The PDK used here is ASAP7 with modified .lib files: the timing, capacitance and power values were changed, while the .lef, .gds and wire RC files are unchanged. All results below are for the modified .lib, and differ from what the original PDK gives.

===== src/rtl/subservient_pkg.sv =====
// Shared constants for the SERV debug bridge: FSM encoding, CSR word indices,
// CTRL bit positions and the data word returned on a timed-out forward access.
package subservient_pkg;

  localparam logic [1:0] ST_IDLE = 2'd0;
  localparam logic [1:0] ST_FWD  = 2'd1;
  localparam logic [1:0] ST_ACK  = 2'd2;

  localparam logic [1:0] CSR_CTRL   = 2'd0;
  localparam logic [1:0] CSR_STATUS = 2'd1;
  localparam logic [1:0] CSR_TXN    = 2'd2;
  localparam logic [1:0] CSR_RSVD   = 2'd3;

  localparam int CTRL_DBG_MODE = 0;
  localparam int CTRL_CORE_RST = 1;

  localparam logic [31:0] DBG_TIMEOUT_DATA = 32'hDEAD_BEEF;

  function automatic logic [7:0] sat_inc8(input logic [7:0] v, input logic inc);
    return (inc && (v != 8'hFF)) ? v + 8'd1 : v;
  endfunction

endpackage


===== src/rtl/subservient_dbg_timer.sv =====
// Wait counter for a forwarded debug access; restarts on FWD entry and
// flags expiry once it has counted up to TIMEOUT.
module subservient_dbg_timer #(
  parameter int TO_W    = 8,
  parameter int TIMEOUT = 255
) (
  input  logic clk,
  input  logic rst_n,
  input  logic i_clr,
  input  logic i_en,
  output logic o_expired
);

  localparam logic [TO_W-1:0] LP_TIMEOUT = TO_W'(TIMEOUT);

  logic [TO_W-1:0] r_cnt;

  assign o_expired = (r_cnt == LP_TIMEOUT);

  always_ff @(posedge clk or negedge rst_n) begin
    if (!rst_n) begin
      r_cnt <= '0;
    end else if (i_clr) begin
      r_cnt <= '0;
    end else if (i_en && !o_expired) begin
      r_cnt <= r_cnt + 1'b1;
    end
  end

endmodule


===== src/rtl/subservient_dbg_bridge.sv =====
// Management-bus Wishbone slave in front of the SERV SoC: forwards a window to the
// SoC debug port with a bounded wait, and owns debug-mode/core-reset plus status CSRs.
module subservient_dbg_bridge
  import subservient_pkg::*;
#(
  parameter logic [31:0] BASE_ADR = 32'h3000_0000,
  parameter int          WIN_AW   = 24,
  parameter int          TIMEOUT  = 255,
  parameter int          TO_W     = 8
) (
  input  logic        wb_clk_i,
  input  logic        wb_rst_n_i,
  input  logic        wbs_cyc_i,
  input  logic        wbs_stb_i,
  input  logic        wbs_we_i,
  input  logic [3:0]  wbs_sel_i,
  input  logic [31:0] wbs_adr_i,
  input  logic [31:0] wbs_dat_i,
  output logic        wbs_ack_o,
  output logic [31:0] wbs_dat_o,
  output logic        o_dbg_mode,
  output logic        o_core_rst,
  output logic [31:0] o_dbg_adr,
  output logic [31:0] o_dbg_dat,
  output logic [3:0]  o_dbg_sel,
  output logic        o_dbg_we,
  output logic        o_dbg_stb,
  input  logic [31:0] i_dbg_rdt,
  input  logic        i_dbg_ack
);

  logic [1:0]  r_state;
  logic        r_to_flag;
  logic [7:0]  r_to_cnt;
  logic [7:0]  r_err_cnt;
  logic [31:0] r_txn;
  // CSR write captured at request time, committed when leaving ACK
  logic        r_csr_wr;
  logic [1:0]  r_csr_idx;
  logic [1:0]  r_csr_wdat;
  logic        r_csr_wsel0;

  logic        w_hit;
  logic        w_is_csr;
  logic        w_fwd_start;
  logic        w_expired;
  logic        w_to_inc;
  logic        w_err_inc;
  logic        w_txn_inc;
  logic        w_w1c;
  logic [31:0] w_csr_rdata;

  assign w_hit    = wbs_cyc_i && wbs_stb_i &&
                    (wbs_adr_i[31:WIN_AW+1] == BASE_ADR[31:WIN_AW+1]);
  assign w_is_csr = wbs_adr_i[WIN_AW];

  assign w_fwd_start = (r_state == ST_IDLE) && w_hit && !w_is_csr && o_dbg_mode;
  assign w_err_inc   = (r_state == ST_IDLE) && w_hit && !w_is_csr && !o_dbg_mode;
  assign w_txn_inc   = (r_state == ST_FWD) && i_dbg_ack;
  assign w_to_inc    = (r_state == ST_FWD) && !i_dbg_ack && w_expired;
  assign w_w1c       = (r_state == ST_ACK) && r_csr_wr &&
                       (r_csr_idx == CSR_STATUS) && r_csr_wdat[0];

  always_comb begin
    w_csr_rdata = 32'h0;
    case (wbs_adr_i[3:2])
      CSR_CTRL:   w_csr_rdata = {30'h0, o_core_rst, o_dbg_mode};
      CSR_STATUS: w_csr_rdata = {8'h0, r_err_cnt, r_to_cnt, 7'h0, r_to_flag};
      CSR_TXN:    w_csr_rdata = r_txn;
      default:    w_csr_rdata = 32'h0;
    endcase
  end

  subservient_dbg_timer #(
    .TO_W    (TO_W),
    .TIMEOUT (TIMEOUT)
  ) u_timer (
    .clk       (wb_clk_i),
    .rst_n     (wb_rst_n_i),
    .i_clr     (w_fwd_start),
    .i_en      (r_state == ST_FWD),
    .o_expired (w_expired)
  );

  always_ff @(posedge wb_clk_i or negedge wb_rst_n_i) begin
    if (!wb_rst_n_i) begin
      r_state     <= ST_IDLE;
      wbs_ack_o   <= 1'b0;
      wbs_dat_o   <= 32'h0;
      o_dbg_stb   <= 1'b0;
      o_dbg_we    <= 1'b0;
      o_dbg_adr   <= 32'h0;
      o_dbg_dat   <= 32'h0;
      o_dbg_sel   <= 4'h0;
      o_dbg_mode  <= 1'b1;
      o_core_rst  <= 1'b1;
      r_csr_wr    <= 1'b0;
      r_csr_idx   <= 2'h0;
      r_csr_wdat  <= 2'h0;
      r_csr_wsel0 <= 1'b0;
    end else begin
      case (r_state)
        ST_IDLE: begin
          wbs_ack_o <= 1'b0;
          r_csr_wr  <= 1'b0;
          if (w_hit) begin
            if (w_is_csr) begin
              r_state     <= ST_ACK;
              wbs_ack_o   <= 1'b1;
              wbs_dat_o   <= w_csr_rdata;
              r_csr_wr    <= wbs_we_i;
              r_csr_idx   <= wbs_adr_i[3:2];
              r_csr_wdat  <= wbs_dat_i[1:0];
              r_csr_wsel0 <= wbs_sel_i[0];
            end else if (o_dbg_mode) begin
              r_state   <= ST_FWD;
              o_dbg_adr <= 32'(wbs_adr_i[WIN_AW-1:0]);
              o_dbg_dat <= wbs_dat_i;
              o_dbg_sel <= wbs_sel_i;
              o_dbg_we  <= wbs_we_i;
              o_dbg_stb <= 1'b1;
            end else begin
              // SRAM belongs to the core: drop writes, reads return zero
              r_state   <= ST_ACK;
              wbs_ack_o <= 1'b1;
              wbs_dat_o <= 32'h0;
            end
          end
        end
        ST_FWD: begin
          if (i_dbg_ack) begin
            r_state   <= ST_ACK;
            wbs_ack_o <= 1'b1;
            wbs_dat_o <= i_dbg_rdt;
            o_dbg_stb <= 1'b0;
          end else if (w_expired) begin
            r_state   <= ST_ACK;
            wbs_ack_o <= 1'b1;
            wbs_dat_o <= DBG_TIMEOUT_DATA;
            o_dbg_stb <= 1'b0;
          end
        end
        ST_ACK: begin
          r_state   <= ST_IDLE;
          wbs_ack_o <= 1'b0;
          r_csr_wr  <= 1'b0;
          if (r_csr_wr && (r_csr_idx == CSR_CTRL) && r_csr_wsel0) begin
            o_dbg_mode <= r_csr_wdat[CTRL_DBG_MODE];
            o_core_rst <= r_csr_wdat[CTRL_CORE_RST];
          end
        end
        default: begin
          r_state   <= ST_IDLE;
          wbs_ack_o <= 1'b0;
          o_dbg_stb <= 1'b0;
        end
      endcase
    end
  end

  // Status counters: a W1C clear is applied first, then any same-cycle increment
  always_ff @(posedge wb_clk_i or negedge wb_rst_n_i) begin
    if (!wb_rst_n_i) begin
      r_to_flag <= 1'b0;
      r_to_cnt  <= 8'h0;
      r_err_cnt <= 8'h0;
      r_txn     <= 32'h0;
    end else begin
      r_to_flag <= w_to_inc | (r_to_flag & ~w_w1c);
      r_to_cnt  <= sat_inc8(w_w1c ? 8'h0 : r_to_cnt, w_to_inc);
      r_err_cnt <= sat_inc8(r_err_cnt, w_err_inc);
      if (w_txn_inc) r_txn <= r_txn + 32'd1;
    end
  end

endmodule


===== config.mk =====
export PLATFORM = asap7
export DESIGN_NAME = subservient_dbg_bridge
export DESIGN_NICKNAME = d
export VERILOG_FILES = /design/src/rtl/subservient_pkg.sv /design/src/rtl/subservient_dbg_timer.sv /design/src/rtl/subservient_dbg_bridge.sv
export SDC_FILE = /design/constraint.sdc
export NUM_CORES = 1
export LEC_CHECK = 0
export ABC_AREA = 1
export CAP_MARGIN = 5
export CELL_PAD_IN_SITES_DETAIL_PLACEMENT = 0
export CELL_PAD_IN_SITES_GLOBAL_PLACEMENT = 2
export CORE_MARGIN = 2
export CORE_UTILIZATION = 45
export CORNER = WC
export CTS_CLUSTER_DIAMETER = 10
export DETAILED_ROUTE_END_ITERATION = 7
export DONT_BUFFER_PORTS = 1
export PLACE_DENSITY_LB_ADDON = 0.12
export SLEW_MARGIN = 20
export SYNTH_ARGS = -nofsm -noshare
export SYNTH_HDL_FRONTEND = slang
export SYNTH_SLANG_ARGS = --single-unit
export WC_NLDM_LIB_FILES = /design/modified/asap7sc7p5t_AO_RVT_SS_nldm_211120.lib /design/modified/asap7sc7p5t_INVBUF_RVT_SS_nldm_220122.lib /design/modified/asap7sc7p5t_OA_RVT_SS_nldm_211120.lib /design/modified/asap7sc7p5t_SIMPLE_RVT_SS_nldm_211120.lib /design/modified/asap7sc7p5t_SEQ_RVT_SS_nldm_220123.lib

===== constraint.sdc =====
# times in ps, capacitances in fF
create_clock -name wb_clk_i -period 580 [get_ports wb_clk_i]
set_clock_uncertainty 20 [all_clocks]
set_input_delay 29 -clock wb_clk_i [delete_from_list [all_inputs] [get_ports wb_clk_i]]
set_output_delay 29 -clock wb_clk_i [all_outputs]
set_load 5 [all_outputs]

===== asap7_excerpts/config.mk =====
# Excerpt of asap7/config.mk
# A value set with ?= is a default, which the design's own settings replace.
export DONT_USE_CELLS          = *x1p*_ASAP7* *xp*_ASAP7*
export DONT_USE_CELLS          += SDF* ICG*
export MIN_ROUTING_LAYER       ?= M2
export MIN_CLK_ROUTING_LAYER   ?= M4
export MAX_ROUTING_LAYER       ?= M7

===== asap7_excerpts/tech.lef =====
# Excerpt of asap7/lef/asap7_tech_1x_201209.lef
LAYER M2
  TYPE ROUTING ;
  DIRECTION HORIZONTAL ;
  WIDTH 0.018 ;
  PITCH 0.045 0.036 ;
END M2
LAYER M3
  TYPE ROUTING ;
  DIRECTION VERTICAL ;
  PITCH 0.036 ;
  WIDTH 0.018 ;
END M3
LAYER M4
  TYPE ROUTING ;
  DIRECTION HORIZONTAL ;
  PITCH 0.048 ;
  WIDTH 0.024 ;
END M4
LAYER M5
  TYPE ROUTING ;
  DIRECTION VERTICAL ;
  PITCH 0.048 ;
  WIDTH 0.024 ;
END M5
LAYER M6
  TYPE ROUTING ;
  DIRECTION HORIZONTAL ;
  PITCH 0.064 ;
  WIDTH 0.032 ;
END M6
LAYER M7
  TYPE ROUTING ;
  DIRECTION VERTICAL ;
  PITCH 0.064 ;
  WIDTH 0.032 ;
  TYPE ROUTING ;
  DIRECTION VERTICAL ;
END M7
# Excerpt of asap7/lef/asap7sc7p5t_28_R_1x_220121a.lef
SITE asap7sc7p5t
  CLASS CORE ;
  SIZE 0.054 BY 0.270 ;
END asap7sc7p5t

===== asap7_excerpts/setRC.tcl =====
# Excerpt of asap7/setRC.tcl
# Resistance in kohm and capacitance in fF, per um of wire. Final timing uses extracted values instead.
set_layer_rc -layer M2 -resistance 4.62311E-02 -capacitance 1.84542E-01
set_layer_rc -layer M3 -resistance 3.63251E-02 -capacitance 1.53955E-01
set_layer_rc -layer M4 -resistance 2.03083E-02 -capacitance 1.89434E-01
set_layer_rc -layer M5 -resistance 1.93005E-02 -capacitance 1.71593E-01
set_layer_rc -layer M6 -resistance 1.18619E-02 -capacitance 1.76146E-01
set_layer_rc -layer M7 -resistance 1.25311E-02 -capacitance 1.47030E-01
set_wire_rc -signal -resistance 3.23151E-02 -capacitance 1.73323E-01
set_wire_rc -clock -resistance 5.13971E-02 -capacitance 1.44549E-01

===== asap7_excerpts/modified/cells.lib =====
/* modified .lib: these are not the original PDK's values */
/* Excerpt of the modified library that the flow read. Cells: for some kinds of gate, the type with
   the most total area after synthesis of run 1. Some cells of the worst setup path after synthesis
   of run 1 are included. Some of that path's arcs have their delay table, with only the index
   points near the path's slews and loads. Where several tables fit an arc's edges, the slowest sets
   its delay; tables that set no delay on this path are left out. Further tables are examples, with
   their first few index points only. All files have the units and conditions of the first. Other
   cells, attributes and tables are omitted. */
/* /design/modified/asap7sc7p5t_AO_RVT_SS_nldm_211120.lib (modified) */
library (asap7sc7p5t_AO_RVT_SS_nldm_211120) {
  delay_model : table_lookup;
  capacitive_load_unit (1,ff);
  leakage_power_unit : "1pW";
  time_unit : "1ps";
  voltage_unit : "1V";
  nom_voltage : 0.63;
  lu_table_template (delay_template_7x7_x1) {
    variable_1 : input_net_transition;
    variable_2 : total_output_net_capacitance;
  }
  power_lut_template (power_template_7x7_x1) {
    variable_1 : input_transition_time;
    variable_2 : total_output_net_capacitance;
  }
  cell (AO21x1_ASAP7_75t_R) {
    area : 0.08748;
    leakage_power () {
      value : 2154.02;
    }
    pin (Y) {
      direction : output;
      function : "(A1 * A2) + (B)";
      internal_power () {
        related_pin : "B";
        when : "(!A1 * !A2)";
        rise_power (power_template_7x7_x1) {
          index_1 ("5, 10");
          index_2 ("0.72, 1.44, 2.88");
          values ( \
            "0.073485, 0.0758956, 0.0777379", \
            "0.0713564, 0.0738603, 0.0758767" \
          );
        }
      }
    }
    pin (A1) {
      direction : input;
      capacitance : 0.519651;
      rise_capacitance : 0.519651;
      fall_capacitance : 0.512131;
    }
    pin (A2) {
      direction : input;
      capacitance : 0.533535;
      rise_capacitance : 0.533294;
      fall_capacitance : 0.533535;
    }
    pin (B) {
      direction : input;
      capacitance : 0.534432;
      rise_capacitance : 0.530594;
      fall_capacitance : 0.534432;
    }
  }
  cell (AOI21x1_ASAP7_75t_R) {
    area : 0.11664;
    pin (Y) {
      direction : output;
      function : "(!A1 * !B) + (!A2 * !B)";
      timing () {
        related_pin : "B";
        timing_sense : negative_unate;
        timing_type : combinational;
        when : "(A1 * !A2)";
        cell_rise (delay_template_7x7_x1) {
          index_1 ("10, 20");
          index_2 ("0.36, 0.72");
          values ( \
            "7.99944, 9.39668", \
            "9.72785, 11.1031" \
          );
        }
      }
    }
    pin (A1) {
      direction : input;
      capacitance : 1.03974;
      rise_capacitance : 1.03102;
      fall_capacitance : 1.03974;
    }
    pin (A2) {
      direction : input;
      capacitance : 0.894206;
      rise_capacitance : 0.894206;
      fall_capacitance : 0.891934;
    }
    pin (B) {
      direction : input;
      capacitance : 1.07701;
      rise_capacitance : 1.07701;
      fall_capacitance : 1.07488;
    }
  }
}
/* /design/modified/asap7sc7p5t_INVBUF_RVT_SS_nldm_220122.lib (modified) */
library (asap7sc7p5t_INVBUF_RVT_SS_nldm_211120) {
  lu_table_template (delay_template_7x7_x1) {
    variable_1 : input_net_transition;
    variable_2 : total_output_net_capacitance;
  }
  cell (BUFx2_ASAP7_75t_R) {
    area : 0.0729;
    leakage_power () {
      value : 3734.08;
    }
    pin (Y) {
      direction : output;
      function : "A";
      timing () {
        related_pin : "A";
        timing_sense : positive_unate;
        timing_type : combinational;
        cell_rise (delay_template_7x7_x1) {
          index_1 ("5, 10, 20");
          index_2 ("1.44, 2.88, 5.76");
          values ( \
            "16.3528, 19.9022, 26.3748", \
            "17.6238, 21.1892, 27.5952", \
            "20.031, 23.5642, 30.0427" \
          );
        }
      }
    }
    pin (A) {
      direction : input;
      capacitance : 0.643255;
      rise_capacitance : 0.643255;
      fall_capacitance : 0.643096;
    }
  }
  cell (INVx1_ASAP7_75t_R) {
    area : 0.04374;
    leakage_power () {
      value : 1605.25;
    }
    pin (Y) {
      direction : output;
      function : "!A";
    }
    pin (A) {
      direction : input;
      capacitance : 0.682944;
      rise_capacitance : 0.682944;
      fall_capacitance : 0.682172;
    }
  }
  cell (INVx3_ASAP7_75t_R) {
    area : 0.0729;
    pin (Y) {
      direction : output;
      function : "!A";
      timing () {
        related_pin : "A";
        timing_sense : negative_unate;
        timing_type : combinational;
        cell_rise (delay_template_7x7_x1) {
          index_1 ("40, 80, 160");
          index_2 ("2.88, 5.76");
          values ( \
            "20.9186, 28.5638", \
            "27.7066, 38.5048", \
            "36.5667, 51.5147" \
          );
        }
      }
    }
    pin (A) {
      direction : input;
      capacitance : 1.93776;
      rise_capacitance : 1.93776;
      fall_capacitance : 1.93496;
    }
  }
}
/* /design/modified/asap7sc7p5t_OA_RVT_SS_nldm_211120.lib (modified) */
library (asap7sc7p5t_OA_RVT_SS_nldm_211120) {
  lu_table_template (delay_template_7x7_x1) {
    variable_1 : input_net_transition;
    variable_2 : total_output_net_capacitance;
  }
  cell (OAI21x1_ASAP7_75t_R) {
    area : 0.11664;
    leakage_power () {
      value : 5479.43;
    }
    pin (Y) {
      direction : output;
      function : "(!A1 * !A2) + (!B)";
      timing () {
        related_pin : "A1";
        timing_sense : negative_unate;
        timing_type : combinational;
        cell_rise (delay_template_7x7_x1) {
          index_1 ("5, 10");
          index_2 ("0.72, 1.44, 2.88");
          values ( \
            "8.76502, 11.4772, 16.8183", \
            "9.58328, 12.2826, 17.6621" \
          );
        }
      }
    }
    pin (A1) {
      direction : input;
      capacitance : 1.38812;
      rise_capacitance : 1.38812;
      fall_capacitance : 1.37495;
    }
    pin (A2) {
      direction : input;
      capacitance : 1.1804;
      rise_capacitance : 1.1804;
      fall_capacitance : 1.17787;
    }
    pin (B) {
      direction : input;
      capacitance : 1.57621;
      rise_capacitance : 1.57496;
      fall_capacitance : 1.57621;
    }
  }
}
/* /design/modified/asap7sc7p5t_SIMPLE_RVT_SS_nldm_211120.lib (modified) */
library (asap7sc7p5t_SIMPLE_RVT_SS_nldm_211120) {
  lu_table_template (delay_template_7x7_x1) {
    variable_1 : input_net_transition;
    variable_2 : total_output_net_capacitance;
  }
  power_lut_template (power_template_7x7_x1) {
    variable_1 : input_transition_time;
    variable_2 : total_output_net_capacitance;
  }
  cell (AND2x2_ASAP7_75t_R) {
    area : 0.08748;
    pin (Y) {
      direction : output;
      function : "(A * B)";
      timing () {
        related_pin : "B";
        timing_sense : positive_unate;
        timing_type : combinational;
        cell_fall (delay_template_7x7_x1) {
          index_1 ("10, 20, 40, 80");
          index_2 ("1.44, 2.88");
          values ( \
            "28.6267, 33.0948", \
            "32.0232, 36.4889", \
            "38.8643, 43.2483", \
            "49.4486, 54.2352" \
          );
        }
      }
    }
    pin (A) {
      direction : input;
      capacitance : 0.420646;
      rise_capacitance : 0.420646;
      fall_capacitance : 0.410925;
    }
    pin (B) {
      direction : input;
      capacitance : 0.460965;
      rise_capacitance : 0.460495;
      fall_capacitance : 0.460965;
    }
  }
  cell (AND3x1_ASAP7_75t_R) {
    area : 0.08748;
    leakage_power () {
      value : 2201.39;
    }
    pin (Y) {
      direction : output;
      function : "(A * B * C)";
    }
    pin (A) {
      direction : input;
      capacitance : 0.515748;
      rise_capacitance : 0.514223;
      fall_capacitance : 0.515748;
    }
    pin (B) {
      direction : input;
      capacitance : 0.480465;
      rise_capacitance : 0.480465;
      fall_capacitance : 0.471865;
    }
    pin (C) {
      direction : input;
      capacitance : 0.479722;
      rise_capacitance : 0.479722;
      fall_capacitance : 0.46946;
    }
  }
  cell (NAND2x1_ASAP7_75t_R) {
    area : 0.08748;
    leakage_power () {
      value : 1754.23;
    }
    pin (Y) {
      direction : output;
      function : "(!A) + (!B)";
      timing () {
        related_pin : "B";
        timing_sense : negative_unate;
        timing_type : combinational;
        cell_rise (delay_template_7x7_x1) {
          index_1 ("20, 40");
          index_2 ("2.88, 5.76");
          values ( \
            "21.3508, 33.8735", \
            "26.2791, 38.745" \
          );
        }
      }
    }
    pin (A) {
      direction : input;
      capacitance : 1.23012;
      rise_capacitance : 1.23012;
      fall_capacitance : 1.18692;
    }
    pin (B) {
      direction : input;
      capacitance : 1.22951;
      rise_capacitance : 1.22939;
      fall_capacitance : 1.22951;
    }
  }
  cell (NOR2x1_ASAP7_75t_R) {
    area : 0.08748;
    leakage_power () {
      value : 3814.13;
    }
    pin (Y) {
      direction : output;
      function : "(!A * !B)";
      timing () {
        related_pin : "B";
        timing_sense : negative_unate;
        timing_type : combinational;
        cell_fall (delay_template_7x7_x1) {
          index_1 ("10, 20, 40, 80");
          index_2 ("0.72, 1.44, 2.88, 5.76, 11.52");
          values ( \
            "6.87909, 9.04429, 13.1927, 21.3161, 37.4685", \
            "8.96639, 11.183, 15.3168, 23.4961, 39.6578", \
            "11.9467, 14.965, 19.6792, 27.8666, 44.0611", \
            "16.1785, 20.428, 26.8974, 36.7723, 52.9665" \
          );
        }
      }
      internal_power () {
        related_pin : "B";
        rise_power (power_template_7x7_x1) {
          index_1 ("5, 10, 20");
          index_2 ("0.72, 1.44");
          values ( \
            "0.202341, 0.205286", \
            "0.196916, 0.200448", \
            "0.19254, 0.195413" \
          );
        }
      }
    }
    pin (A) {
      direction : input;
      capacitance : 1.28808;
      rise_capacitance : 1.25094;
      fall_capacitance : 1.28808;
    }
    pin (B) {
      direction : input;
      capacitance : 1.30925;
      rise_capacitance : 1.30925;
      fall_capacitance : 1.30689;
    }
  }
  cell (OR4x1_ASAP7_75t_R) {
    area : 0.10206;
    leakage_power () {
      value : 2995.55;
    }
    pin (Y) {
      direction : output;
      function : "(A) + (B) + (C) + (D)";
      timing () {
        related_pin : "A";
        timing_sense : positive_unate;
        timing_type : combinational;
        cell_rise (delay_template_7x7_x1) {
          index_1 ("5, 10, 20");
          index_2 ("0.72, 1.44, 2.88");
          values ( \
            "18.3665, 23.0158, 31.9229", \
            "20.152, 24.8021, 33.7577", \
            "23.5207, 28.1805, 37.0325" \
          );
        }
      }
    }
    pin (A) {
      direction : input;
      capacitance : 0.587227;
      rise_capacitance : 0.587227;
      fall_capacitance : 0.58424;
    }
    pin (B) {
      direction : input;
      capacitance : 0.540473;
      rise_capacitance : 0.53369;
      fall_capacitance : 0.540473;
    }
    pin (C) {
      direction : input;
      capacitance : 0.536204;
      rise_capacitance : 0.527824;
      fall_capacitance : 0.536204;
    }
    pin (D) {
      direction : input;
      capacitance : 0.556443;
      rise_capacitance : 0.546208;
      fall_capacitance : 0.556443;
    }
  }
  cell (TIEHIx1_ASAP7_75t_R) {
    area : 0.04374;
    leakage_power () {
      value : 1.64764;
    }
    pin (H) {
      direction : output;
      function : "1";
    }
  }
  cell (XOR2x2_ASAP7_75t_R) {
    area : 0.16038;
    leakage_power () {
      value : 4443.57;
    }
    pin (Y) {
      direction : output;
      function : "(A * !B) + (!A * B)";
      timing () {
        related_pin : "A";
        timing_sense : positive_unate;
        timing_type : combinational;
        when : "!B";
        cell_rise (delay_template_7x7_x1) {
          index_1 ("5, 10");
          index_2 ("1.44, 2.88");
          values ( \
            "17.8181, 21.1115", \
            "18.6038, 21.8902" \
          );
        }
      }
    }
    pin (A) {
      direction : input;
      capacitance : 1.07601;
      rise_capacitance : 0.995054;
      fall_capacitance : 1.07601;
    }
    pin (B) {
      direction : input;
      capacitance : 1.14447;
      rise_capacitance : 1.14447;
      fall_capacitance : 1.1343;
    }
  }
}
/* /design/modified/asap7sc7p5t_SEQ_RVT_SS_nldm_220123.lib (modified) */
library (asap7sc7p5t_SEQ_RVT_SS_nldm_220123) {
  lu_table_template (delay_template_7x7) {
    variable_1 : input_net_transition;
    variable_2 : total_output_net_capacitance;
  }
  power_lut_template (passive_power_template_7x1) {
    variable_1 : input_transition_time;
  }
  cell (DFFASRHQNx1_ASAP7_75t_R) {
    area : 0.37908;
    leakage_power () {
      value : 9370.27;
    }
    pin (QN) {
      direction : output;
      function : "IQN";
      timing () {
        related_pin : "CLK";
        timing_sense : non_unate;
        timing_type : rising_edge;
        cell_fall (delay_template_7x7) {
          index_1 ("5, 10, 20");
          index_2 ("5.76, 11.52");
          values ( \
            "116.977, 147.683", \
            "118.709, 149.449", \
            "122.179, 152.9" \
          );
        }
      }
    }
    pin (CLK) {
      direction : input;
      capacitance : 0.538138;
      rise_capacitance : 0.538138;
      fall_capacitance : 0.537411;
      internal_power () {
        when : "(!D * !RESETN * !SETN * !QN)";
        rise_power (passive_power_template_7x1) {
          index_1 ("5, 10, 20");
          values ( \
            "0.137974, 0.136952, 0.135334" \
          );
        }
      }
    }
    pin (D) {
      direction : input;
      capacitance : 0.654486;
      rise_capacitance : 0.654486;
      fall_capacitance : 0.646899;
    }
    pin (RESETN) {
      direction : input;
      capacitance : 0.872991;
      rise_capacitance : 0.872991;
      fall_capacitance : 0.869322;
    }
    pin (SETN) {
      direction : input;
      capacitance : 1.27275;
      rise_capacitance : 1.27275;
      fall_capacitance : 1.27212;
    }
    ff (IQN,IQNN) {
      clear : "!SETN";
      clocked_on : "CLK";
      next_state : "!D";
      preset : "!RESETN";
    }
  }
}

# results with the modified .lib
# Word level (Yosys, flattened, before mapping)
# Index checks and enable logic that the tools add are counted.
classes:
  addsub: 4
  eq_ne: 14
  muxes: 32
  bitwise_logic: 5
  reduce_logical: 33
ops:
  columns: ["cell", "count"]
  rows:
  - ["two-way mux 32 bit", 5]
  - ["case mux 32 bit (3 select lines)", 1]
  - ["case mux 32 bit (2 select lines)", 1]
  - ["adder 32 x 1 -> 32 bit, second input constant", 1]
  - ["two-way mux 8 bit", 4]
  - ["adder 8 x 1 -> 8 bit, second input constant", 3]
  - ["logical AND 1 bit", 17]
  - ["!= test 8 bit, second input constant", 2]
  - ["two-way mux 1 bit", 12]
  - ["two-way mux 2 bit", 5]
  - ["== test 8 bit, second input constant", 1]
  - ["AND reduction 4 bit", 2]
  - ["== test 7 x 5 -> 1 bit, second input constant", 1]
  - ["== test 2 x 1 -> 1 bit, second input constant", 3]
  - ["logical NOT 2 bit", 3]
  - ["!= test 2 bit, second input constant", 3]
  - ["!= test 3 bit, second input constant", 2]
  - ["nonzero test 2 bit", 3]
  - ["AND reduction 5 bit", 1]
  - ["== test 2 bit, second input constant", 2]
  - ["logical NOT 1 bit", 4]
  - ["case mux 1 bit (2 select lines)", 2]
  - ["case mux 2 bit (2 select lines)", 1]
  - ["AND reduction 2 bit", 2]
  - ["5 further kinds", 7]
word_totals:
  register_bits: 162
  input_bits: 106
  out_inout_bits: 105
  elab_cells: 107

# Depth between registers and ports, before layout
# Gate-level depths: netlist of run 1.
depth:
  depth_word: 8
  ltp_mapped: 9
  mapped_depth_nobuf: 9

# By module
# Synthesis of run 1 repeated with hierarchy kept, for this count alone.
hier_totals:
  cells_unflattened: 945
  hier_area_um2: 131.133
by_module_without_submodules:
  columns: ["mod", "n_inst", "cells_per_inst", "area_per_inst_um2", "seq_area_each_um2"]
  rows:
  - ["subservient_dbg_bridge", 1, 886, 122.749, 58.378]
  - ["subservient_dbg_timer", 1, 59, 8.384, 3.033]

# Least setup slack after synthesis of run 1
# OpenSTA, ideal clock, no wires.
synth_path:
  path_kind: "register -> register"
  from: "reg r_state[1]"
  to: "reg r_txn[17]"
  setup_time_ps: 32.7
  t_arrival_ps: 324.1
  required_time_ps: 527.3
  setup_slack_ps: 203.2
  path_stages_with_launch: 9
  n_path_buf: 0
  synth_period_minus_slack_ps: 376.8
  cell_sequence: "DFFASRHQNx1 > INVx3 > NOR2x1 > NAND2x2 > NOR3x1 > NAND2x1 > NOR2x1 > AND2x2 > AOI21x1"
synth_via:
  elab_chain_cells: 2
synth_lines:
  columns: ["item", "line_no", "text"]
  rows:
  - ["from (decl)", "subservient_dbg_bridge.sv:32", "logic [1:0] r_state;"]
  - ["from (signal assigned)", "subservient_dbg_bridge.sv:87", "r_state <= ST_IDLE;"]
  - ["from (signal assigned)", "subservient_dbg_bridge.sv:108", "r_state <= ST_ACK;"]
  - ["from (signal assigned)", "subservient_dbg_bridge.sv:116", "r_state <= ST_FWD;"]
  - ["== test 2 x 1 -> 1 bit", "subservient_dbg_bridge.sv:59", "assign w_txn_inc = (r_state == ST_FWD) && i_dbg_ack;"]
  - ["logical AND 1 bit", "subservient_dbg_bridge.sv:59", null]
  - ["to (signal assigned)", "subservient_dbg_bridge.sv:172", "if (w_txn_inc) r_txn <= r_txn + 32'd1;"]
  - ["to (decl)", "subservient_dbg_bridge.sv:36", "logic [31:0] r_txn;"]
# No other way between the ends.
# A chain may end at the register's enable or synchronous reset.

# Worst setup path after layout of run 1
layout_path:
  from: "reg r_state[1]"
  to: "reg wbs_dat_o[8]"
layout_via:
  elab_chain_cells: 3
  word_cells_on_any_way: 8
  cone_classes: "eq/ne (4); mux (1); reduce/logical (3)"
layout_lines:
  columns: ["item", "line_no", "text"]
  rows:
  - ["== test 2 x 1 -> 1 bit or logical NOT 2 bit (tied branches)", "subservient_dbg_bridge.sv:102", "case (r_state)"]
  - ["!= test 3 bit (no line) (tied with other cells)", null, null]
  - ["AND reduction 4 bit (no line)", null, null]
  - ["to (signal assigned)", "subservient_dbg_bridge.sv:110", "wbs_dat_o <= w_csr_rdata;"]
  - ["to (signal assigned)", "subservient_dbg_bridge.sv:134", "wbs_dat_o <= i_dbg_rdt;"]
  - ["to (decl)", "subservient_dbg_bridge.sv:20", "output logic [31:0] wbs_dat_o,"]
# Parallel ways exist; a longest one is shown, timed or not.

# Use of the excerpt's cells after synthesis of run 1
synth_cells_by_type:
  columns: ["cell_type", "count", "area_um2"]
  rows:
  - ["DFFASRHQNx1", 162, 61.411]
  - ["AO21x1", 131, 11.460]
  - ["NOR2x1", 129, 11.285]
  - ["INVx1", 178, 7.786]
  - ["OAI21x1", 46, 5.365]
  - ["XOR2x2", 33, 5.293]
  - ["AOI21x1", 42, 4.899]
  - ["NAND2x1", 45, 3.937]
  - ["BUFx2", 30, 2.187]
  - ["AND3x1", 18, 1.575]
  - ["AND2x2", 9, 0.787]
  - ["INVx3", 2, 0.146]
  - ["OR4x1", 1, 0.102]
  - ["TIEHIx1", 1, 0.044]
  - ["other types (20)", 117, 16.913]
  - ["all cells", 944, 133.188]

# Worst setup path after synthesis of run 1, arc by arc
# OpenSTA, ideal clock, no wires.
synth_path_start:
  path_kind: "register -> register"
  launch_clk_at_ps: 0.0
synth_path_arcs:
  columns: ["cell_type", "arc", "edges", "in_slew_ps", "fanout", "load_fF", "arc_delay_ps"]
  rows:
  - ["DFFASRHQNx1", "CLK to QN", "rise to fall", 0.0, 3, 7.31, 123.5]
  - ["INVx3", "A to Y", "fall to rise", 94.9, 4, 5.12, 38.4]
  - ["NOR2x1", "B to Y", "rise to fall", 46.8, 6, 5.52, 28.7]
  - ["NAND2x2", "B to Y", "fall to rise", 45.2, 6, 8.51, 33.6]
  - ["NOR3x1", "A to Y", "rise to fall", 47.9, 3, 2.82, 22.0]
  - ["NAND2x1", "B to Y", "fall to rise", 28.0, 3, 3.02, 23.9]
  - ["NOR2x1", "B to Y", "rise to fall", 36.8, 2, 1.15, 13.2]
  - ["AND2x2", "B to Y", "fall to fall", 20.8, 1, 1.07, 31.2]
  - ["AOI21x1", "B to Y", "fall to rise", 13.1, 1, 0.65, 9.7]
synth_path_end:
  t_arrival_ps: 324.1
  required_time_ps: 527.3
  setup_slack_ps: 203.2

# results with the modified .lib
==> flow_summary.yaml, run 1 <==
global_route:
  use_m3_pct: 16.20
  grt_util_m2_pct: 19.22
  grt.busiest_layer: "M2"
  grt_pass1_vias: 8819
  grt_util_all_layers_pct: 8.457
  grt_use_m4_pct: 3.049
  grt_pass1_wl_um: 4890
  grt_max_degree: 160
  overflow: 0
worst_setup_path:
  rr_endpoint: "wbs_dat_o[8]"
  reg2reg_depth: 9
  cp_top_family: "buffers and inverters"
  startpoint_type: "register"
  crit_slowest_cell: "DFFASRHQNx1"
  cp-endpoint: "wbs_dat_o[8]"
  worstPathArrival_ps: 531
  crit_path_frequent_cell: "BUFx2"
  cp_max_fo: 18
  path_class: "register to register"
  required_ps: 619
  timing.rr.start: "r_state[1]"
  path_cells: "INVx3, NOR2x1, BUFx2, AND3x1, BUFx2, AOI221x1, BUFx2, OAI21x1, BUFx2"
  startpoint: "r_state[1]"
  cp.depth: 9
  worst_setup_path_end_kind: "register"
  critPathBufInv: 5
  cp_slowest_stage_delay_ps: 127
  reg2reg_slack_ps: 88
floorplan:
  ios: 211
  row_count: 63
  start_util_pct: 45.74
  fp.dieH_um: 21.20
  core_area_um2: 291.2
  die_area_um2: 449.6
  die_x_um: 21.20
clock_tree:
  clk_latency_ps: 92
  htreeDepth: 4
  numCtsBuffers: 17
  cts-root-buf: "BUFx4"
  cts_max_path_buffers: 2
  cts_tree: "done"
  cts_setup_buffers: 0
  numClockSinks: 162
  postCtsHoldBufs: 250
  clk_pin_slew_ps: 20
sta:
  finalCritPeriodShare_pct: 84.90
  slew_headroom_pct: 27.06
  final.setup.tns_ps: 0
  min_period_ps: 492.4
  worst_pin_slew_ps: 233.4
  hold_slack_ps: -5.020
  clock.fmax_mhz: 2031
  report.final.slew_viol_count: 0
  fin_ws_ps: 87.60
  rsz0062_at_grt: "false"
  setup_viol: 0
  finalHoldViolCount: 12
placed_design:
  place_area_um2: 140.5
  post-dp-hpwl_um: 2246
  io_buffer_count: 0
  routabilityCongestion: 0.5497
  placed_cells: 1198
  place_ws_ps: 129.8
power_and_ir_drop:
  power.density_nw_per_um2: 2817
  power_leakage_nw: 4359
  ir_drop_mv: 1.652
yosys:
  async_flop_share_pct: 100.0
  ys_seq_area_share_pct: 46.11
  synth_top_area_cell: "DFFASRHQNx1"
  yosys_register_bits: 162
  synth_warnings: 1
  ys.flop_type: "DFFASRHQNx1"
  synth.area.top_cells: "DFFASRHQNx1 46%, AO21x1 8.6%, NOR2x1 8.5%"
  synthCells: 944
  syn_avg_cell_area_um2: 0.1411
  synth.distinct_cells: 34
  syn_area_um2: 133.2
  netlist.area_leader.share_pct: 46.11
finish:
  drive_gt1_share_pct: 40.75
  nNetsFinal: 1747
  design_area_um2: 188.5
  nFillCells: 1491
  num_antenna_cells: 0
  fin_cells: 1780
  synthToLayoutAreaGrowth_pct: 41.53
status:
  violations: "negative hold slack"
  outcome: "finished with violations"
route:
  firstDrtPassIters: 4
  vias_per_cell: 6.244
  drcViolationCount: 0
  routed_wl_um: 3644
  ant_nets: 0
  vias: 11120
  first_iter_violations: 233
  wl_per_cell_um: 2.047
job:
  cap_violations: 0
hold_path:
  holdCritPathClass: "input pin to register"
[routing by layer]
metal	wire (µm)	vias up
M1	-	4206
M2	1323	6052
M3	1817	694
M4	336	161
M5	167	2
M6	0	0
M7	0	-
[flip-flops by register name (all words and copies together), names as in the netlist]
name	flops
o_dbg_dat	32
r_txn	32
wbs_dat_o	32
o_dbg_adr	24
r_err_cnt	8
r_to_cnt	8
u_timer.r_cnt	8
o_dbg_sel	4
r_csr_idx	2
r_csr_wdat	2
r_state	2
o_core_rst	1
o_dbg_mode	1
o_dbg_stb	1
o_dbg_we	1
r_csr_wr	1
r_csr_wsel0	1
r_to_flag	1
wbs_ack_o	1
[where the power goes]
part | switching [W] | internal (W)
sequential | 0.00000874 | 0.000139
combinational | 0.0000612 | 0.0000427
clock | 0.000129 | 0.000145
total | 0.000199 | 0.000327
[worst min-delay path by stage]
stage | start | end | slack, ps | depth (start not counted)
6_report | i_dbg_rdt[31] | wbs_dat_o[31] | -5 | 7
5_1_grt | i_dbg_rdt[3] | wbs_dat_o[3] | -7 | 7
4_1_cts | i_dbg_rdt[22] | wbs_dat_o[22] | -70 | 3
3_5_place_dp | wb_rst_n_i | o_dbg_dat[17] | -12 | 0
3_3_place_gp | wb_rst_n_i | o_dbg_dat[17] | -12 | 0
2_1_floorplan | wb_rst_n_i | o_core_rst | -31 | 0
[synth_stat cells, types with 9 or more instances]
library cell  count
AO21x1          131
BUFx3            15
NOR3x1           15
OA21x2           26
XOR2x2           33
BUFx2            30
AOI21x1          42
AOI221x1         17
NAND2x1          45
INVx1           178
DFFASRHQNx1     162
NOR2x1          129
AND2x2            9
OAI21x1          46
NAND3x1          13
AND3x1           18
[worst min-delay path, cell delays in order]
cell and delay, ps:
BUFx2 16, OA21x2 20, BUFx2 18, AOI21x1 6, BUFx2 16, OAI21x1 6
BUFx2 17
[cells by family (layout without fill, tap and decap cells)]
group / after synthesis / in the layout / synth area share [%]
buffers and inverters: 230 / 772 / 9.371
XOR/XNOR: 37 / 37 / 4.455
AO/OA/AOI/OAI: 273 / 273 / 22.22
flip-flops: 162 / 162 / 46.11
other: 2 / 170 / 0.06568
AND/OR/NAND/NOR: 240 / 240 / 17.78
[layout make-up]
cell class / instances / area, µm² / area share [%]
flip-flops and latches: 162 / 61.41 / 32.58
multi-input cells: 550 / 59.21 / 31.41
tie cells: 170 / 7.436 / 3.945
inverters: 181 / 8.048 / 4.269
clock buffers: 25 / 4.972 / 2.637
clock inverters: 7 / 1.604 / 0.8508
well taps: 126 / 3.674 / 1.949
repair buffers: 559 / 42.15 / 22.36
[placed cells by master, fill, tap and decap left out, types with 9 or more instances in the layout]
master	synthesis	routed
BUFx2	30	553
INVx1	178	178
DFFASRHQNx1	162	162
TIEHIx1	1	162
AO21x1	131	131
NOR2x1	129	129
OAI21x1	46	46
NAND2x1	45	45
AOI21x1	42	42
XOR2x2	33	33
OA21x2	26	26
AND3x1	18	18
BUFx10	0	18
AOI221x1	17	17
NOR3x1	15	15
NAND3x1	13	13
AND2x2	9	9
[through the flow]
step,util [%],total power (W),hold slack (ps)
2_1_floorplan,-,0.0002077,-31.27
3_3_place_gp,48.27,0.0002105,-11.95
3_5_place_dp,48.27,0.0002108,-12.35
4_1_cts,56.85,0.0005131,-70.26
5_1_grt,64.74,0.0005471,-7.006
6_report,64.74,0.0005310,-5.020
Power figures use the tool's default switching activity.
==> run 2, diff against run 1 <==
CORE_UTILIZATION = 38   (was 45)
clock period = 400 ps   (was 580 ps; I/O delays follow)
# results with the modified .lib
==> run 2 against run 1 <==
Compared with the run above:
- the run ends with negative hold slack, negative setup slack unresolved
- register-to-register slack got worse by 93 ps
- via count barely moved
- hold slack lost 24 ps
- sequential power increased by 44%
- total power up 43%
- clock-buffer cell count down 1
- largest cell class unchanged
==> flow_summary.yaml, run 2 (synthesis gave the netlist of run 1 again) <==
status:
  outcome: "finished with violations"
  violations: "negative hold slack, negative setup slack"
placed_design:
  post-dp-hpwl_um: 2459
  io_buffer_count: 0
  routabilityCongestion: 0.5549
  place_ws_ps: 14.36
  placed_cells: 1236
finish:
  synthToLayoutAreaGrowth_pct: 43.42
  num_antenna_cells: 0
  final_cell_mix: "591 x BUFx2, 178 x INVx1, 162 x DFFASRHQNx1, 162 x TIEHIx1, 130 x AO21x1"
  mostFrequentLayoutCell: "BUFx2"
  fin_cells: 1832
  drive_gt1_share_pct: 42.28
  nNetsFinal: 1790
  reg_top3: "o_dbg_dat (32), r_txn (32), wbs_dat_o (32)"
  nFillCells: 1829
power_and_ir_drop:
  power_leakage_nw: 4416
  power.total_w: 0.0007583
  ir_drop_mv: 2.837
  power.density_nw_per_um2: 3970
worst_setup_path:
  cp_max_fo: 88
  crit_slowest_cell: "DFFASRHQNx1"
  worstPathArrival_ps: 445
  startpoint: "r_state[0]"
  timing.rr.start: "r_state[0]"
  path_cells: "INVx6, NOR2x1, NAND2x1, NOR2x1, BUFx24, NOR2x1, AO21x1, BUFx2, BUFx2, BUFx2"
  worst_setup_path_end_kind: "register"
  critPathBufInv: 5
  cp_top_family: "flip-flops"
  required_ps: 439
  cp_slowest_stage_delay_ps: 113
  startpoint_type: "register"
  path_class: "register to register"
floorplan:
  row_count: 68
  core_area_um2: 342.0
  die_x_um: 22.72
  die_area_um2: 516.2
  ios: 211
  fp.dieH_um: 22.72
  start_util_pct: 38.94
sta:
  slew_headroom_pct: 34.93
  finalHoldViolCount: 16
  final.setup.tns_ps: -7.838
  fin_ws_ps: -5.487
  finalCritPeriodShare_pct: 101.4
  report.final.slew_viol_count: 0
  setup_viol: 3
  min_period_ps: 405.5
  hold_slack_ps: -29.00
  rsz0062_at_grt: "true"
  clock.fmax_mhz: 2466
  worst_pin_slew_ps: 208.2
clock_tree:
  numCtsBuffers: 17
  clk_pin_slew_ps: 21
  cts_max_path_buffers: 2
  clk_latency_ps: 92
  cts-root-buf: "BUFx4"
  cts_setup_buffers: 0
  cts_tree: "done"
  htreeDepth: 4
  numClockSinks: 162
job:
  cap_violations: 0
route:
  firstDrtPassIters: 5
  ant_nets: 0
  wl_per_cell_um: 2.051
  vias_per_cell: 6.062
  vias: 11110
  drcViolationCount: 0
  routed_wl_um: 3757
  first_iter_violations: 222
global_route:
  grt_pass1_wl_um: 5139
  grt_max_degree: 161
  grt_util_all_layers_pct: 7.955
  overflow: 0
  grt_pass1_vias: 9116
hold_path:
  holdCritPathClass: "input pin to register"
  hold_start: "wbs_adr_i[22]"
## run 2: cell count changes in the layout (fill, tap and decap cells not counted), moves of 3 or more
cell,before,now
BUFx2,553,591
INVx5,1,5
BUFx3,1,4
CKINVDCx5p33,3,0
## run 2: worst min-delay path, delay by kind of cell
family                 cells  cell delay, ps
AOI/OAI and AO/OA          1              16
buffers and inverters      4              68
## run 2: where the power goes
group	leakage [nW]	total, W	internal, W	switching [W]
sequential	989	0.000215	0.000202	0.0000116
clock	218	0.000377	0.000199	0.000177
combinational	3210	0.000167	0.0000702	0.0000936
## run 2: what timing repair did
| item | in CTS | in global routing |
|---|---|---|
| endpoints found under the setup margin | 0 | 17 |
| endpoints found under the hold margin | 311 | 99 |
| hold buffers | 256 | 307 |
## run 2: path summary, 6_finish.rpt
kind                                      end  slack, ps  cells past startpoint
max in group asynchronous       o_dbg_dat[14]        160                     10
worst max register to register   o_dbg_dat[2]         -5                     10
worst min-delay path            o_dbg_adr[22]        -29                      5
worst max-delay path             o_dbg_dat[2]         -5                     10
min in group asynchronous          o_core_rst          7                      8
worst min register to register      r_to_flag         55                      1
## run 2: cell type report
class	instances	area (µm²)	share of cell area (%)
Sequential cell	162	61.41	32.15
Tie cell	170	7.436	3.893
Tap cell	136	3.966	2.076
Multi-Input combinational cell	550	59.22	31.01
Clock inverter	7	0.6561	0.3435
Clock buffer	24	4.739	2.481
Timing Repair Buffer	602	45.53	23.84
Inverter	181	8.048	4.213
## run 2: layer usage
layer	track usage (%)	vias up	wire, µm
M7	0	-	2
M6	0	2	0
M5	2.939	2	222
M4	2.888	176	299
M3	16.01	558	1859
M2	17.05	6077	1371
M1	-	4291	-
## run 2: per-stage QoR
step                      instance area [µm²]  utilization, %
after floorplan                         140.5               -
after global placement                  143.4           41.93
after CTS                               167.7           49.02
final                                   191.0           55.84
after detailed placement                143.4           41.93
after global routing                    191.0           55.84
==> run 3, diff against run 2 <==
CORE_UTILIZATION = 42   (was 38)
clock period = 410 ps   (was 400 ps; I/O delays follow)
# results with the modified .lib
==> run 3 against run 2 <==
Compared with the run above:
- the flow finishes with violations (negative hold slack)
- routed wire length fell by 3.6%
- register-to-register slack gained 11 ps
- core utilization increased by 5.2 points
- flip-flop and latch count unchanged
- final area down 0.59%
- critical path depth is 1 higher
- worst setup slack better by 11 ps
- non-clock buffer count fell by 12
- global-route usage is 0.19 points higher
- critical path type unchanged
==> flow_summary.yaml, run 3 (synthesis gave the netlist of run 1 again) <==
status:
  outcome: "finished with violations"
  violations: "negative hold slack"
clock_tree:
  cts_max_path_buffers: 2
  cts-root-buf: "BUFx4"
  cts_tree: "done"
  cts_setup_buffers: 0
  numClockSinks: 162
  numCtsBuffers: 17
  htreeDepth: 4
  clk_pin_slew_ps: 19
  clk_latency_ps: 91
power_and_ir_drop:
  clkPwrFrac_pct: 50.3
  power.density_nw_per_um2: 3815
  power_leakage_nw: 4457
  seqPwrFrac_pct: 28.9
  intPower_w: 0.0004398
  ir_drop_mv: 2.575
  p_comb_share_pct: 20.8
  switchingPower_w: 0.0002802
  switching_share_pct: 38.68
sta:
  finalCritPeriodShare_pct: 98.73
  finalHoldViolCount: 17
  rsz0062_at_grt: "false"
  final.setup.tns_ps: 0
  clock.fmax_mhz: 2470
  hold_slack_ps: -40.01
  worst_pin_slew_ps: 147.7
  slew_headroom_pct: 53.85
  report.final.slew_viol_count: 0
  setup_viol: 0
  min_period_ps: 404.8
  fin_ws_ps: 5.219
route:
  routed_wl_um: 3623
  wl_per_cell_um: 1.997
  first_iter_violations: 241
  drcViolationCount: 0
  ant_nets: 0
  vias_per_cell: 6.146
  vias: 11150
  firstDrtPassIters: 4
finish:
  drive_gt1_share_pct: 41.81
  final_cell_mix: "579 x BUFx2, 178 x INVx1, 162 x DFFASRHQNx1, 162 x TIEHIx1, 131 x AO21x1"
  reg_top3: "o_dbg_dat (32), r_txn (32), wbs_dat_o (32)"
  mostFrequentLayoutCell: "BUFx2"
  synthToLayoutAreaGrowth_pct: 42.57
  fin_cells: 1814
  nNetsFinal: 1778
  num_antenna_cells: 0
placed_design:
  io_buffer_count: 0
  post-dp-hpwl_um: 2352
  place_ws_ps: 49.92
  routabilityCongestion: 0.5700
  placed_cells: 1225
floorplan:
  start_util_pct: 42.85
  die_area_um2: 475.5
  fp.dieH_um: 21.81
  die_x_um: 21.81
  row_count: 65
  ios: 211
  core_area_um2: 310.8
worst_setup_path:
  required_ps: 449
  startpoint_type: "register"
  cp_max_fo: 48
  worstPathArrival_ps: 444
  path_class: "register to register"
  worst_setup_path_end_kind: "register"
job:
  cap_violations: 0
global_route:
  grt_util_all_layers_pct: 8.142
  overflow: 0
  grt_max_degree: 161
  grt_pass1_vias: 9171
  grt_pass1_wl_um: 4980
hold_path:
  holdCritPathClass: "input pin to register"
[run 3: power groups by stage]
| stage | Combinational [W] | Sequential (W) | Clock [W] |
|---|---|---|---|
| floorplan | 0.0000812 | 0.000211 | 0 |
| global placement | 0.0000851 | 0.000213 | 0 |
| detailed placement | 0.0000855 | 0.000213 | 0 |
| CTS | 0.000123 | 0.000209 | 0.000369 |
| global route | 0.000158 | 0.000210 | 0.000381 |
| finish | 0.000151 | 0.000209 | 0.000365 |
[run 3: layout make-up]
class	count	area (µm²)
timing repair buffer	590	44.26
inverter	181	8.048
sequential	162	61.41
multi-input combinational	550	59.21
fill	1604	121.0
clock buffer	21	4.272
tie	170	7.436
clock inverter	10	1.458
tap	130	3.791
[run 3: worst paths after layout]
check / start / to / slack [ps] / depth (start not counted)
hold reg to reg: u_timer.r_cnt[3] / u_timer.r_cnt[3] / 54 / 1
setup reg to reg: r_state[1] / o_dbg_dat[20] / 5 / 11
hold / removal: i_dbg_rdt[14] / wbs_dat_o[14] / -40 / 5
max in group asynchronous: wb_rst_n_i / r_to_cnt[6] / 193 / 10
min in group asynchronous: wb_rst_n_i / o_core_rst / 21 / 9
setup / recovery: r_state[1] / o_dbg_dat[20] / 5 / 11
[run 3: critical path, cell delays in order, from the launching register on]
cell and delay [ps]:
DFFASRHQNx1 80, BUFx2 36, INVx3 24, NOR2x1 16, NAND2x1 23, NOR2x1 21, BUFx6f 32, NOR2x1 20
AO21x1 17, BUFx2 17, BUFx2 16, BUFx2 16
[run 3: metal layers]
layer  routed length, µm  vias up  part of all wire, %  global-route usage (%)
M1                     -     4267                    -                       -
M2                  1335     6137                   37                   17.80
M3                  1812      568                   50                   16.22
M4                   283      173                  7.8                   2.790
M5                   191        2                  5.3                   3.007
M6                     0        2                    0                       0
M7                     0        -                    0                       0
[run 3: through the flow]
step                      util [%]  area, µm²  total power (W)
after CTS                    53.70      166.9        0.0007014
after floorplan                  -      140.5        0.0002926
final                        61.09      189.9        0.0007244
after global routing         61.09      189.9        0.0007490
after global placement       45.85      142.5        0.0002977
after detailed placement     45.85      142.5        0.0002981
[run 3: repair_timing]
item | 4_1_cts | 5_1_grt
hold buffers | 253 | 303
hold endpoints to repair | 317 | 151
setup endpoints to repair | 0 | 2
